### config.mk
export PLATFORM = asap7
export DESIGN_NAME = rf32_stream_reader
export DESIGN_NICKNAME = d
export VERILOG_FILES = /design/src/rtl/rf32_stream_reader_pkg.sv /design/src/rtl/rf32_stream_reader.sv
export SDC_FILE = /design/constraint.sdc
export NUM_CORES = 1
export LEC_CHECK = 0
export BUFFER_PORTS_ARGS = -buffer_cell BUFx2_ASAP7_75t_R
export CORE_MARGIN = 1.5
export CORE_UTILIZATION = 45
export CORNER = BC
export DETAILED_ROUTE_END_ITERATION = 8
export PLACE_DENSITY = 0.82
export SYNTH_ARGS = -nofsm -noshare
export SYNTH_HDL_FRONTEND = slang
export SYNTH_SLANG_ARGS = --single-unit
### constraint.sdc
# times in ps, capacitances in fF
create_clock -name clk -period 180 [get_ports clk]
set_input_delay 9 -clock clk [delete_from_list [all_inputs] [get_ports clk]]
set_output_delay 9 -clock clk [all_outputs]
set_load 2 [all_outputs]
### src/rtl/rf32_stream_reader_pkg.sv
// Shared definitions for the 16x32 register-file stream reader.
package rf32_stream_reader_pkg;
  localparam int RF_DW    = 32;
  localparam int RF_AW    = 4;
  localparam int RF_DEPTH = 16;

  typedef enum logic [1:0] {
    ST_IDLE = 2'd0,
    ST_LOAD = 2'd1,
    ST_SEND = 2'd2,
    ST_DONE = 2'd3
  } state_e;
endpackage

### src/rtl/rf32_stream_reader.sv
// Streams a wrapping address range of the register file out on valid/ready.
// Optional even-parity sideband output: define RF32_STREAM_READER_PARITY_EN.
module rf32_stream_reader
  import rf32_stream_reader_pkg::*;
#(
  parameter int DW = RF_DW,
  parameter int AW = RF_AW
) (
  input  logic          clk,
  input  logic          rst,
  input  logic          start,
  input  logic [AW-1:0] base_addr,
  input  logic [AW:0]   len,
  output logic [AW-1:0] rf_ra,
  input  logic [DW-1:0] rf_dout,
  output logic [DW-1:0] m_data,
  output logic          m_valid,
  input  logic          m_ready,
  output logic          m_last,
`ifdef RF32_STREAM_READER_PARITY_EN
  output logic          m_parity,
`endif
  output logic          busy,
  output logic          done
);
  localparam logic [AW:0] DEPTH = {1'b1, {AW{1'b0}}};
  localparam logic [AW:0] ONE   = {{AW{1'b0}}, 1'b1};

  state_e        r_state, w_next;
  logic [AW-1:0] r_ptr;
  logic [AW:0]   r_cnt;
  logic [DW-1:0] r_data;
  logic          r_valid, r_last, r_par;
  logic          w_load, w_finish, w_hs;
  logic [AW:0]   w_len_clip;

  assign w_hs       = r_valid & m_ready;
  assign w_len_clip = (len > DEPTH) ? DEPTH : len;

  always_comb begin
    w_next   = r_state;
    w_load   = 1'b0;
    w_finish = 1'b0;
    case (r_state)
      ST_IDLE: if (start) w_next = (len == '0) ? ST_DONE : ST_LOAD;
      ST_LOAD: begin
        w_load = 1'b1;
        w_next = ST_SEND;
      end
      ST_SEND: begin
        if (w_hs) begin
          if (r_last) begin
            w_finish = 1'b1;
            w_next   = ST_DONE;
          end else begin
            w_load = 1'b1;
          end
        end
      end
      ST_DONE: w_next = ST_IDLE;
      default: w_next = ST_IDLE;
    endcase
  end

  // Word is captured from rf_dout on the edge it enters m_data (snapshot).
  always_ff @(posedge clk or posedge rst) begin
    if (rst) begin
      r_state <= ST_IDLE;
      r_ptr   <= '0;
      r_cnt   <= '0;
      r_data  <= '0;
      r_valid <= 1'b0;
      r_last  <= 1'b0;
      r_par   <= 1'b0;
    end else begin
      r_state <= w_next;
      if (r_state == ST_IDLE && start) begin
        r_ptr <= base_addr;
        r_cnt <= w_len_clip;
      end
      if (w_load) begin
        r_data  <= rf_dout;
        r_par   <= ^rf_dout;
        r_valid <= 1'b1;
        r_last  <= (r_cnt == ONE);
        r_ptr   <= r_ptr + 1'b1;
        r_cnt   <= r_cnt - ONE;
      end
      if (w_finish) begin
        r_valid <= 1'b0;
        r_last  <= 1'b0;
      end
    end
  end

  assign rf_ra   = (r_state == ST_LOAD || r_state == ST_SEND) ? r_ptr : '0;
  assign m_data  = r_data;
  assign m_valid = r_valid;
  assign m_last  = r_last;
  assign busy    = (r_state != ST_IDLE);
  assign done    = (r_state == ST_DONE);

`ifdef RF32_STREAM_READER_PARITY_EN
  assign m_parity = r_par;
`else
  logic w_unused_par;
  assign w_unused_par = r_par;
`endif
endmodule

==> metrics.md, run 1 <==
| Metric | Value |
|---|---|
| Sw power | 0.818 mW |
| Avg Cell Area, Syn | 0.142 µm² |
| Synth top cells by count | INVx1 (46), DFFASRHQNx1 (45), OA21x2 (37) |
| Mapped Cells | 247 |
| Via/cell ratio | 6.02 |
| Pint | 1.34 mW |
| Worst skew pair latency | 41 ps |
| Crit. End Element | flip-flop |
| Reg2Reg Depth | 6 |
| Final setup vio count | 1 |
| DRT antenna net count | 0 |
| Comb power frac | 0.548 |
| Max Fclk | 5520 MHz |
| Via count | 3,204 |
| Share of cells above drive strength 1 | 0.538 |
| Pwr dens | 41,300 nW/µm² |
| Grt ovf | 0 |
| Global Route M2 Usage | 0.172 |
| Crit path to | r_cnt[4]$_DFFE_PP0P_ |
| Failing checks | setup timing |
| Largest net degree at the start of global routing | 46 |
| Die height | 11.8 µm |
| I/O Buffers | 84 |
| Hold Crit Class | in -> reg |
| Antenna cell count | 0 |
| Setup WS post-layout | -1.28 ps |
| Die ar. | 140 µm² |
| Yosys warns | 1 |
| Clock power share | 0.106 |
| Main area contributors after synthesis | DFFASRHQNx1 (49%), OA21x2 (11%), AO21x1 (8.0%) |
| RePlAce Congestion | 0.514 |
| Synth area leader | DFFASRHQNx1 |
| Least-Margin Pin Slew | 105 ps |
| Worst r2r src | r_state[0]$_DFFE_PP0P_ |
| Filler cells | 405 |
| Dpl ws | 6.24 ps |
| DRC violation count after routing | 0 |
| HP Start | m_ready |
| CP startpoint | r_state[0]$_DFFE_PP0P_ |
| TritonRoute pass-1 iters | 2 |
| NumNets Final | 512 |
| CTS buffer count | 5 |
| Synth top area share | 0.485 |
| Hold Fails Final Rpt | 0 |
| R2R Setup Slk | -1 ps |
| Crit path largest cell delay | 51 ps |
| Tcrit/Tclk final | 1.01 |
| Worst Setup Start Kind | flip-flop |
| Final Util | 0.688 |
| Leak | 27.1 nW |
| Sw frac | 0.378 |
| Mapped cell area | 35.1 µm² |
| Setup Skew | 4.59 ps |
| Worst path slowest cell | DFFASRHQNx1 |
| Max_slew headroom | 0.673 |
| VDD IR max | 0.00923 V |
| CP Cell Sequence | BUFx3, INVx3, OR5x1, BUFx6f, AO21x1, AO222x2 |
| Placement row count | 32 |
| Drt total wl | 905 µm |
| Reg power frac | 0.346 |
| Critical path data arrival time | 220 ps |
| Via count of the first global-routing pass | 3,011 |
| CTS Sinks | 45 |
| CTS H-Tree Depth | 2 |
| Starting Density | 0.462 |
| Status | complete, but fails checks |
| RR Endpoint | r_cnt[4]$_DFFE_PP0P_ |
| Longest Clk Path Bufs | 2 |
| Number of DRC markers in iteration 0 | 75 |
| WP data required | 219 ps |
| Critical path class | reg -> reg |
| Asr flop ratio synth | 1.00 |
| Unrepaired setup endpoints after global routing | yes |
| Drt wl/cell | 1.70 µm |
| DIE WIDTH | 11.8 µm |
| First-pass GRT wire length | 1420 µm |
| Final Slew Violations | 0 |
| Min Tclk post-route | 181 ps |
| Tot GR Track Use | 0.0784 |
| Num ports | 85 |
| Gr busiest metal | M2 |
| M3 usage | 0.160 |
| Clk root buf | BUFx2 |
| Clk slew on worst S/H paths | 29 ps |
| Top-count cell post-synth | INVx1 |
| Area delta synth->final | 49.0% |
| Yosys reg bits | 45 |
| Core area | 76.0 µm² |
| Ys flop type | DFFASRHQNx1 |
| Synth unique cells | 34 |
| Max-cap check violation count | 0 |
| Post-synthesis sequential area ratio | 0.485 |
| Worst Path Max Fanout | 6 |
| DP HPWL | 616 µm |
| M4 usage | 0.0249 |
| CTS tree | done |
[metrics by stage]
step | TNS, ps | hold slack, ps | total power, mW | std cells | instance area, µm²
after detailed placement | 0 | 28.2 | 1.85 | 437 | 44.8
final | -1.28 | 2.37 | 2.16 | 532 | 52.3
after global placement | 0 | 27.8 | 1.83 | 437 | 44.8
after CTS | 0 | 0.100 | 2.12 | 526 | 51.6
after global routing | -8.39 | 0.238 | 2.24 | 532 | 52.3
after floorplan | 0 | 16.1 | 1.54 | 291 | 37.1
[layout make-up]
type | instances | area (µm²) | area share
well taps | 64 | 1.87 | 0.0357
tie cells | 45 | 1.97 | 0.0376
multi-input cells | 136 | 14.2 | 0.271
inverters | 49 | 2.25 | 0.0429
clock inverters | 1 | 0.102 | 0.00195
flip-flops and latches | 45 | 17.1 | 0.326
clock buffers | 7 | 0.773 | 0.0148
repair buffers | 185 | 14.1 | 0.270
[worst min-delay path by stage]
stage	endpoint	cells past startpoint	slack, ps
2_1_floorplan	r_ptr[0]$_DFFE_PP0P_	1	16
5_1_grt	m_valid$_DFFE_PP0P_	4	0.2
3_3_place_gp	r_ptr[0]$_DFFE_PP0P_	2	28
4_1_cts	m_data[15]$_DFFE_PP0P_	4	0.1
3_5_place_dp	r_ptr[3]$_DFFE_PP0P_	2	28
6_report	m_valid$_DFFE_PP0P_	4	2
[cells in the final DEF, fill, tap and decap left out, types with 2 or more instances in the layout]
cell	n
BUFx2	167
INVx1	46
DFFASRHQNx1	45
TIEHIx1	45
OA21x2	37
AO21x1	32
BUFx3	16
NOR2x1	11
AND2x2	6
AND3x1	6
NAND2x1	4
BUFx6f	4
AO21x2	3
AO221x1	3
AOI221x1	3
OA211x2	3
AOI211x1	3
AND4x1	3
AO32x1	3
OR3x1	3
BUFx4f	3
INVx3	2
OR5x1	2
OR4x1	2
AOI21x1	2
AO222x2	2
[power by group through the flow]
stage / clock, mW / sequential (mW) / combinational, mW
floorplan: 0 / 0.750 / 0.793
global placement: 0 / 0.757 / 1.07
detailed placement: 0 / 0.760 / 1.08
CTS: 0.233 / 0.746 / 1.14
global route: 0.244 / 0.758 / 1.24
finish: 0.230 / 0.748 / 1.18
[state kept, by name, indices dropped and copies added (netlist names)]
| signal | count |
|---|---|
| m_data | 32 |
| m_last | 1 |
| m_valid | 1 |
| r_cnt | 5 |
| r_ptr | 4 |
| r_state | 2 |
[logic make-up (layout without fill, tap and decap cells)]
family	Yosys count	in the layout	synth area share
XOR/XNOR	1	1	0.00456
flip-flops	45	45	0.485
AND/OR/NAND/NOR	42	42	0.113
AO/OA/AOI/OAI	93	93	0.285
other	1	45	0.00124
buffers and inverters	65	242	0.111
[worst max-delay path: cells and delay by family, from the launching register on]
| kind | cells | cell delay [ps] |
|---|---|---|
| AND/OR/NAND/NOR | 1 | 38 |
| flip-flops | 1 | 51 |
| AO/OA/AOI/OAI | 2 | 45 |
| buffers and inverters | 3 | 44 |
[layer usage]
metal / routed length [µm] / vias to the layer above
M4: 100 / 47
M2: 303 / 1736
M3: 446 / 197
M7: 0 / -
M6: 0 / 0
M5: 54 / 0
M1: - / 1224
[repair_timing]
| action | 4_1_cts | 5_1_grt |
|---|---|---|
| gates resized for setup | 0 | 10 |
| setup buffers | 1 | 4 |
| hold buffers | 80 | 2 |
| setup endpoints to repair | 4 | 18 |
| pin swaps | 0 | 6 |
| endpoints found under the hold margin | 88 | 2 |
Note: power is estimated with default switching activity, not from simulation.
==> run 2: changes to the inputs <==
--- a/config.mk
+++ b/config.mk
@@ -7,10 +7,10 @@
 export LEC_CHECK = 0
 export BUFFER_PORTS_ARGS = -buffer_cell BUFx2_ASAP7_75t_R
 export CORE_MARGIN = 1.5
-export CORE_UTILIZATION = 45
+export CORE_UTILIZATION = 50
 export CORNER = BC
 export DETAILED_ROUTE_END_ITERATION = 8
-export PLACE_DENSITY = 0.82
+export PLACE_DENSITY = 0.89
 export SYNTH_ARGS = -nofsm -noshare
 export SYNTH_HDL_FRONTEND = slang
 export SYNTH_SLANG_ARGS = --single-unit
==> run 2 against run 1 <==
The flow still finishes with violations (setup timing). Final cell count rose by 1.5%. Setup slack got worse by 5.3 ps. Total power rose by 1.4%. Sequential share of layout area fell by 0.85 points. Clock-buffer cell count fell by 1. Fmax fell by 2.9%. Global-route usage rose by 1.5 points. Critical path depth did not move. Via count rose by 7.1%. Worst hold slack improved by 0.92 ps. Largest power group unchanged. Combinational power rose by 5%. Final area rose by 2.7%.
==> metrics.md, run 2 (synthesis gave the netlist of run 1 again) <==
| Metric | Value |
|---|---|
| Leak | 29.0 nW (+7.0%) |
| Worst path slowest cell | DFFASRHQNx1 |
| Largest register FFs | 32 (unchanged) |
| Longest Clk Path Bufs | 2 (unchanged) |
| Number of DRC markers in iteration 0 | 94 (+25%) |
| Tcrit/Tclk final | 1.04 (+0.0297) |
| Crit. End Element | flip-flop |
| DP Cell Count | 432 (-1.1%) |
| Hold Fails Final Rpt | 0 (unchanged) |
| Placement row count | 30 (-6.3%) |
| TritonRoute pass-1 iters | 4 (+2) |
| NumNets Final | 524 (+2.3%) |
| CTS Sinks | 45 (unchanged) |
| Clk root buf | BUFx2 |
| CTS buffer count | 5 (unchanged) |
| Worst path buffer plus inverter count | 3 (unchanged) |
| Status | complete, but fails checks |
| Setup Skew | 4.25 ps (-0.340 ps) |
| CTS H-Tree Depth | 2 (unchanged) |
| RePlAce Congestion | 0.526 (+2.3%) |
| Via count of the first global-routing pass | 3,120 (+3.6%) |
| Critical path data arrival time | 223 ps (+4 ps) |
| Drt total wl | 1040 µm (+15%) |
| DRT antenna net count | 0 (unchanged) |
| Drt wl/cell | 1.92 µm (+13%) |
| DIE WIDTH | 11.4 µm (-3.8%) |
| Worst Setup Start Kind | flip-flop |
| Filler cells | 285 (-30%) |
| Worst Path Max Fanout | 5 (-1) |
| Final Slew Violations | 0 (unchanged) |
| Share of cells above drive strength 1 | 0.563 (+0.0240) |
| Clock power share | 0.090 (-0.016) |
| Most frequent cells in the layout | BUFx2 (169), INVx1 (45), DFFASRHQNx1 (45), TIEHIx1 (45), OA21x2 (37) |
| WP data required | 217 ps (-2 ps) |
| Max Fclk | 5360 MHz (-2.9%) |
| Area of the multi-input gates | 15.0 µm² (+5.6%) |
| Via/cell ratio | 6.36 (+5.5%) |
| Final instance area | 53.7 µm² (+2.7%) |
| Antenna cell count | 0 (unchanged) |
| Max-cap check violation count | 0 (unchanged) |
| Core area | 67.8 µm² (-11%) |
| Largest net degree at the start of global routing | 46 (unchanged) |
| Hold Crit Class | in -> reg |
| Clk slew on worst S/H paths | 31 ps (+2 ps) |
| Min Tclk post-route | 187 ps (+5.34 ps) |
| Failing checks | setup timing |
| Worst skew pair latency | 41 ps (about the same) |
| VDD IR max | 0.00881 V (-4.5%) |
| Pint | 1.34 mW (-0.27%) |
| CTS tree | done |
| Register area | 17.1 µm² (unchanged) |
| Unrepaired setup endpoints after global routing | yes |
| Final setup vio count | 10 (+9) |
| Reg power frac | 0.343 (-0.003) |
| I/O Buffers | 84 (unchanged) |
| Max_slew headroom | 0.668 (-0.00495) |
| Sw power | 0.852 mW (+4.2%) |
| Critical path class | reg -> reg |
| Pwr dens | 40,800 nW/µm² (-1.2%) |
| Die height | 11.4 µm (-3.8%) |
| Num ports | 85 (unchanged) |
| Tot GR Track Use | 0.0934 (+0.0150) |
| Setup TNS Final | -27.7 ps (-26.4 ps) |
| Sw frac | 0.389 (+0.0104) |
| Grt ovf | 0 (unchanged) |
| DP HPWL | 616 µm (about the same) |
| Setup WS post-layout | -6.62 ps (-5.34 ps) |
| CP Cell Sequence | BUFx3, INVx4, OR5x2, BUFx6f, AO21x1, AO222x2 |
| Least-Margin Pin Slew | 106 ps (+1.58 ps) |
| Crit path largest cell delay | 47 ps (-4 ps) |
| Area delta synth->final | 52.9% |
| Non-filler instance count after layout | 540 (+1.5%) |
| Comb power frac | 0.567 (+0.019) |
| Placed inst area | 44.6 µm² (-0.33%) |
| Hold WS | 3.29 ps (+0.923 ps) |
| Starting Density | 0.518 (+0.0562) |
| Via count | 3,432 (+7.1%) |
| DRC violation count after routing | 0 (unchanged) |
| CP top delay family | flip-flops |
| First-pass GRT wire length | 1550 µm (+8.6%) |
| Commonest non-fill, non-tap cell in the layout | BUFx2 |
| Die ar. | 130 µm² (-7.5%) |
run 2: changes by cell type in the layout (fill, tap and decap cells not counted), sizes merged:
cell,delta
INV,+1
AND2,+4
BUF,+7
run 2: power groups by stage:
stage	Clock [mW]	Sequential, mW	Combinational (mW)
global placement	0	0.760	1.06
CTS	0.201	0.749	1.18
finish	0.197	0.753	1.24
detailed placement	0	0.762	1.08
global route	0.208	0.762	1.29
floorplan	0	0.750	0.793
run 2: worst paths after layout:
| check | slack, ps | start | end | depth (start not counted) |
|---|---|---|---|---|
| worst min register to register | 49 | m_data[13]$_DFFE_PP0P_ | m_data[13]$_DFFE_PP0P_ | 2 |
| worst min-delay path | 3 | len[1] | r_cnt[1]$_DFFE_PP0P_ | 5 |
| worst max-delay path | -7 | r_state[0]$_DFFE_PP0P_ | r_cnt[4]$_DFFE_PP0P_ | 6 |
| max in group asynchronous | 141 | rst | m_data[25]$_DFFE_PP0P_ | 4 |
| worst max register to register | -7 | r_state[0]$_DFFE_PP0P_ | r_cnt[4]$_DFFE_PP0P_ | 6 |
| min in group asynchronous | 7 | rst | m_data[16]$_DFFE_PP0P_ | 4 |
run 2: cell type report:
type,instances,area share
clock buffer,6,0.0100
clock inverter,2,0.00298
inverter,49,0.0423
multi-input combinational,140,0.279
sequential,45,0.317
tap,60,0.0326
tie,45,0.0366
timing repair buffer,193,0.279
run 2: worst reg2reg max path, stage delays in order (launching register included):
cell and delay, ps:
DFFASRHQNx1 47, BUFx3 19, INVx4 9, OR5x2 44, BUFx6f 19, AO21x1 16
AO222x2 28
run 2: what timing repair did:
| action | CTS | global route |
|---|---|---|
| pin swaps | 6 | 3 |
| endpoints found under the setup margin | 22 | 42 |
| resized for setup | 10 | 14 |
| hold endpoints to repair | 89 | 0 |
| setup buffers | 5 | 4 |
| gates cloned | 2 | 5 |
| hold buffers | 84 | 0 |
run 2: layer usage:
layer	vias to the layer above	track usage	wire, µm
M1	1252	-	-
M2	1816	0.204	348
M3	317	0.201	534
M4	47	0.0206	110
M5	0	0.0262	43
M6	0	0	0
M7	-	0	0
run 2: through the flow:
step	setup slack, ps	power (mW)	util
after floorplan	7.33	1.54	-
after global placement	2.47	1.82	0.658
after detailed placement	0.824	1.84	0.658
after CTS	-4.82	2.13	0.774
after global routing	-11.1	2.26	0.793
final	-6.62	2.19	0.793
==> run 3: changes to the inputs <==
--- a/config.mk
+++ b/config.mk
@@ -10,7 +10,7 @@
 export CORE_UTILIZATION = 50
 export CORNER = BC
 export DETAILED_ROUTE_END_ITERATION = 8
-export PLACE_DENSITY = 0.89
+export PLACE_DENSITY_LB_ADDON = 0.05
 export SYNTH_ARGS = -nofsm -noshare
 export SYNTH_HDL_FRONTEND = slang
 export SYNTH_SLANG_ARGS = --single-unit
==> run 3 against run 2 <==
The run still ends with setup timing unresolved. Critical path depth is the same. Global-route usage down 0.43 points. Sequential cell count stayed put. Utilization increased by 1.4 points. Fmax increased by 2.1%. Via count decreased by 0.61%. Combinational power increased by 3%. Sequential share of layout area fell by 0.55 points. Die area did not move. Clock-buffer cell count decreased by 1. Sequential power hardly changed. Clock power down 7%. Largest power group unchanged.
==> metrics.md, run 3 (synthesis gave the netlist of run 1 again) <==
| Metric | Value |
|---|---|
| Status | complete, but fails checks |
| Failing checks | setup timing |
| I/O Buffers | 84 (unchanged) |
| Crit. End Element | flip-flop |
| Tcrit/Tclk final | 1.02 (-0.0215) |
| Via/cell ratio | 6.20 (-2.4%) |
| Register area | 17.1 µm² (unchanged) |
| DP HPWL | 620 µm (+0.62%) |
| Share of cells above drive strength 1 | 0.567 (+0.00485) |
| Filler cells | 306 (+7.4%) |
| Core area | 67.8 µm² (unchanged) |
| Number of DRC markers in iteration 0 | 109 (+16%) |
| DRT antenna net count | 0 (unchanged) |
| Least-Margin Pin Slew | 116 ps (+10.1 ps) |
| Die height | 11.4 µm (unchanged) |
| Most frequent cells in the layout | BUFx2 (170), INVx1 (46), DFFASRHQNx1 (45), TIEHIx1 (45), OA21x2 (37) |
| Area delta synth->final | 55.6% |
| Clk root buf | BUFx2 |
| Worst Path Max Fanout | 5 (unchanged) |
| CTS Sinks | 45 (unchanged) |
| Tot GR Track Use | 0.0891 (-0.00433) |
| NumNets Final | 534 (+1.9%) |
| Largest register FFs | 32 (unchanged) |
| Final Slew Violations | 0 (unchanged) |
| Max Fclk | 5470 MHz (+2.1%) |
| Pwr dens | 40,600 nW/µm² (-0.53%) |
| RePlAce Congestion | 0.517 (-1.7%) |
| DRC violation count after routing | 0 (unchanged) |
| Clock power share | 0.083 (-0.007) |
| First-pass GRT wire length | 1470 µm (-4.9%) |
| Setup TNS Final | -6.19 ps (+21.5 ps) |
| Final setup vio count | 6 (-4) |
| Min Tclk post-route | 183 ps (-3.87 ps) |
| Drt wl/cell | 1.83 µm (-4.8%) |
| Largest net degree at the start of global routing | 46 (unchanged) |
| Clk slew on worst S/H paths | 32 ps (about the same) |
| Hold Crit Class | in -> async |
| Setup WS post-layout | -2.75 ps (+3.87 ps) |
| CTS H-Tree Depth | 2 (unchanged) |
| Longest Clk Path Bufs | 2 (unchanged) |
| Num ports | 85 (unchanged) |
| Sw frac | 0.387 (-0.00163) |
| Drt total wl | 1010 µm (-3.1%) |
| Max-cap check violation count | 0 (unchanged) |
| Critical path class | reg -> reg |
| TritonRoute pass-1 iters | 3 (-1) |
| Unrepaired setup endpoints after global routing | yes |
| Reg power frac | 0.339 (-0.004) |
| Pint | 1.36 mW (+1.5%) |
| Comb power frac | 0.578 (+0.011) |
| CTS tree | done |
| Commonest non-fill, non-tap cell in the layout | BUFx2 |
| Worst Setup Start Kind | flip-flop |
| Hold Fails Final Rpt | 0 (unchanged) |
| Critical path data arrival time | 223 ps (about the same) |
| CTS buffer count | 5 (unchanged) |
| Via count | 3,411 (-0.61%) |
| Sw power | 0.859 mW (+0.80%) |
| Antenna cell count | 0 (unchanged) |
| Setup Skew | 3.59 ps (-0.666 ps) |
| Placement row count | 30 (unchanged) |
| Area of the multi-input gates | 15.2 µm² (+1.3%) |
| WP data required | 220 ps (+4 ps) |
| Grt ovf | 0 (unchanged) |
| Final Util | 0.807 (+0.0140) |
| Starting Density | 0.518 (unchanged) |
| DIE WIDTH | 11.4 µm (unchanged) |
| Leak | 30.2 nW (+4.0%) |
| Max_slew headroom | 0.636 (-0.0315) |
| Via count of the first global-routing pass | 3,085 (-1.1%) |
| VDD IR max | 0.00858 V (-2.6%) |
| Die ar. | 130 µm² (unchanged) |
| Worst skew pair latency | 41 ps (about the same) |
[run 3: cell type report]
cell class	count	share of cell area
Timing Repair Buffer	202	0.290
Tap cell	60	0.0320
Clock inverter	3	0.00453
Sequential cell	45	0.312
Multi-Input combinational cell	141	0.277
Inverter	49	0.0413
Clock buffer	5	0.00666
Tie cell	45	0.0360
[run 3: final timing paths]
check | slack, ps | startpoint | to | cells past startpoint
worst max-delay path | -3 | r_state[0]$_DFFE_PP0P_ | r_ptr[2]$_DFFE_PP0P_ | 6
worst min-delay path | 0.7 | rst | m_data[27]$_DFFE_PP0P_ | 4
worst max register to register | -3 | r_state[0]$_DFFE_PP0P_ | r_ptr[2]$_DFFE_PP0P_ | 6
worst min register to register | 48 | m_data[10]$_DFFE_PP0P_ | m_data[10]$_DFFE_PP0P_ | 2
max in group asynchronous | 144 | rst | r_cnt[3]$_DFFE_PP0P_ | 4
min in group clk | 3 | len[1] | r_cnt[1]$_DFFE_PP0P_ | 5
[run 3: routing by layer]
metal / routed length (µm) / up-vias / track usage
M1: - / 1273 / -
M2: 353 / 1787 / 0.198
M3: 499 / 296 / 0.183
M4: 103 / 55 / 0.0232
M5: 48 / 0 / 0.0292
M6: 0 / 0 / 0
M7: 0 / - / 0
[run 3: timing repair]
action                     CTS  global route
cloned                       1             7
setup endpoints to repair    7            38
resized for setup            4            19
pin swaps                    0            23
hold endpoints to repair    89             0
hold buffers                84             0
setup buffers                5             4
[run 3: power groups by stage]
stage          clock network [mW]  registers, mW  logic [mW]
5_1_grt                     0.195          0.763        1.33
3_3_place_gp                    0          0.765        1.10
3_5_place_dp                    0          0.767        1.11
4_1_cts                     0.187          0.751        1.20
6_report                    0.183          0.753        1.28
2_1_floorplan                   0          0.750       0.793
[run 3: worst max-delay path, stage by stage (launching register included)]
cell	delay [ps]
DFFASRHQNx1	51
BUFx3	20
INVx4	7
OR5x1	39
BUFx6f	19
AO32x1	21
OR3x2	23
[run 3: stage by stage]
| stage | area (µm²) | total power [mW] | setup WS (ps) | cells | hold WS (ps) |
|---|---|---|---|---|---|
| 2_1_floorplan | 37.1 | 1.54 | 7.33 | 291 | 16.1 |
| 3_3_place_gp | 45.4 | 1.86 | 5.63 | 441 | 28.1 |
| 3_5_place_dp | 45.4 | 1.88 | 2.71 | 441 | 28.4 |
| 4_1_cts | 52.9 | 2.14 | 0.248 | 539 | 1.07 |
| 5_1_grt | 54.7 | 2.29 | -5.66 | 550 | 1.85 |
| 6_report | 54.7 | 2.22 | -2.75 | 550 | 0.661 |
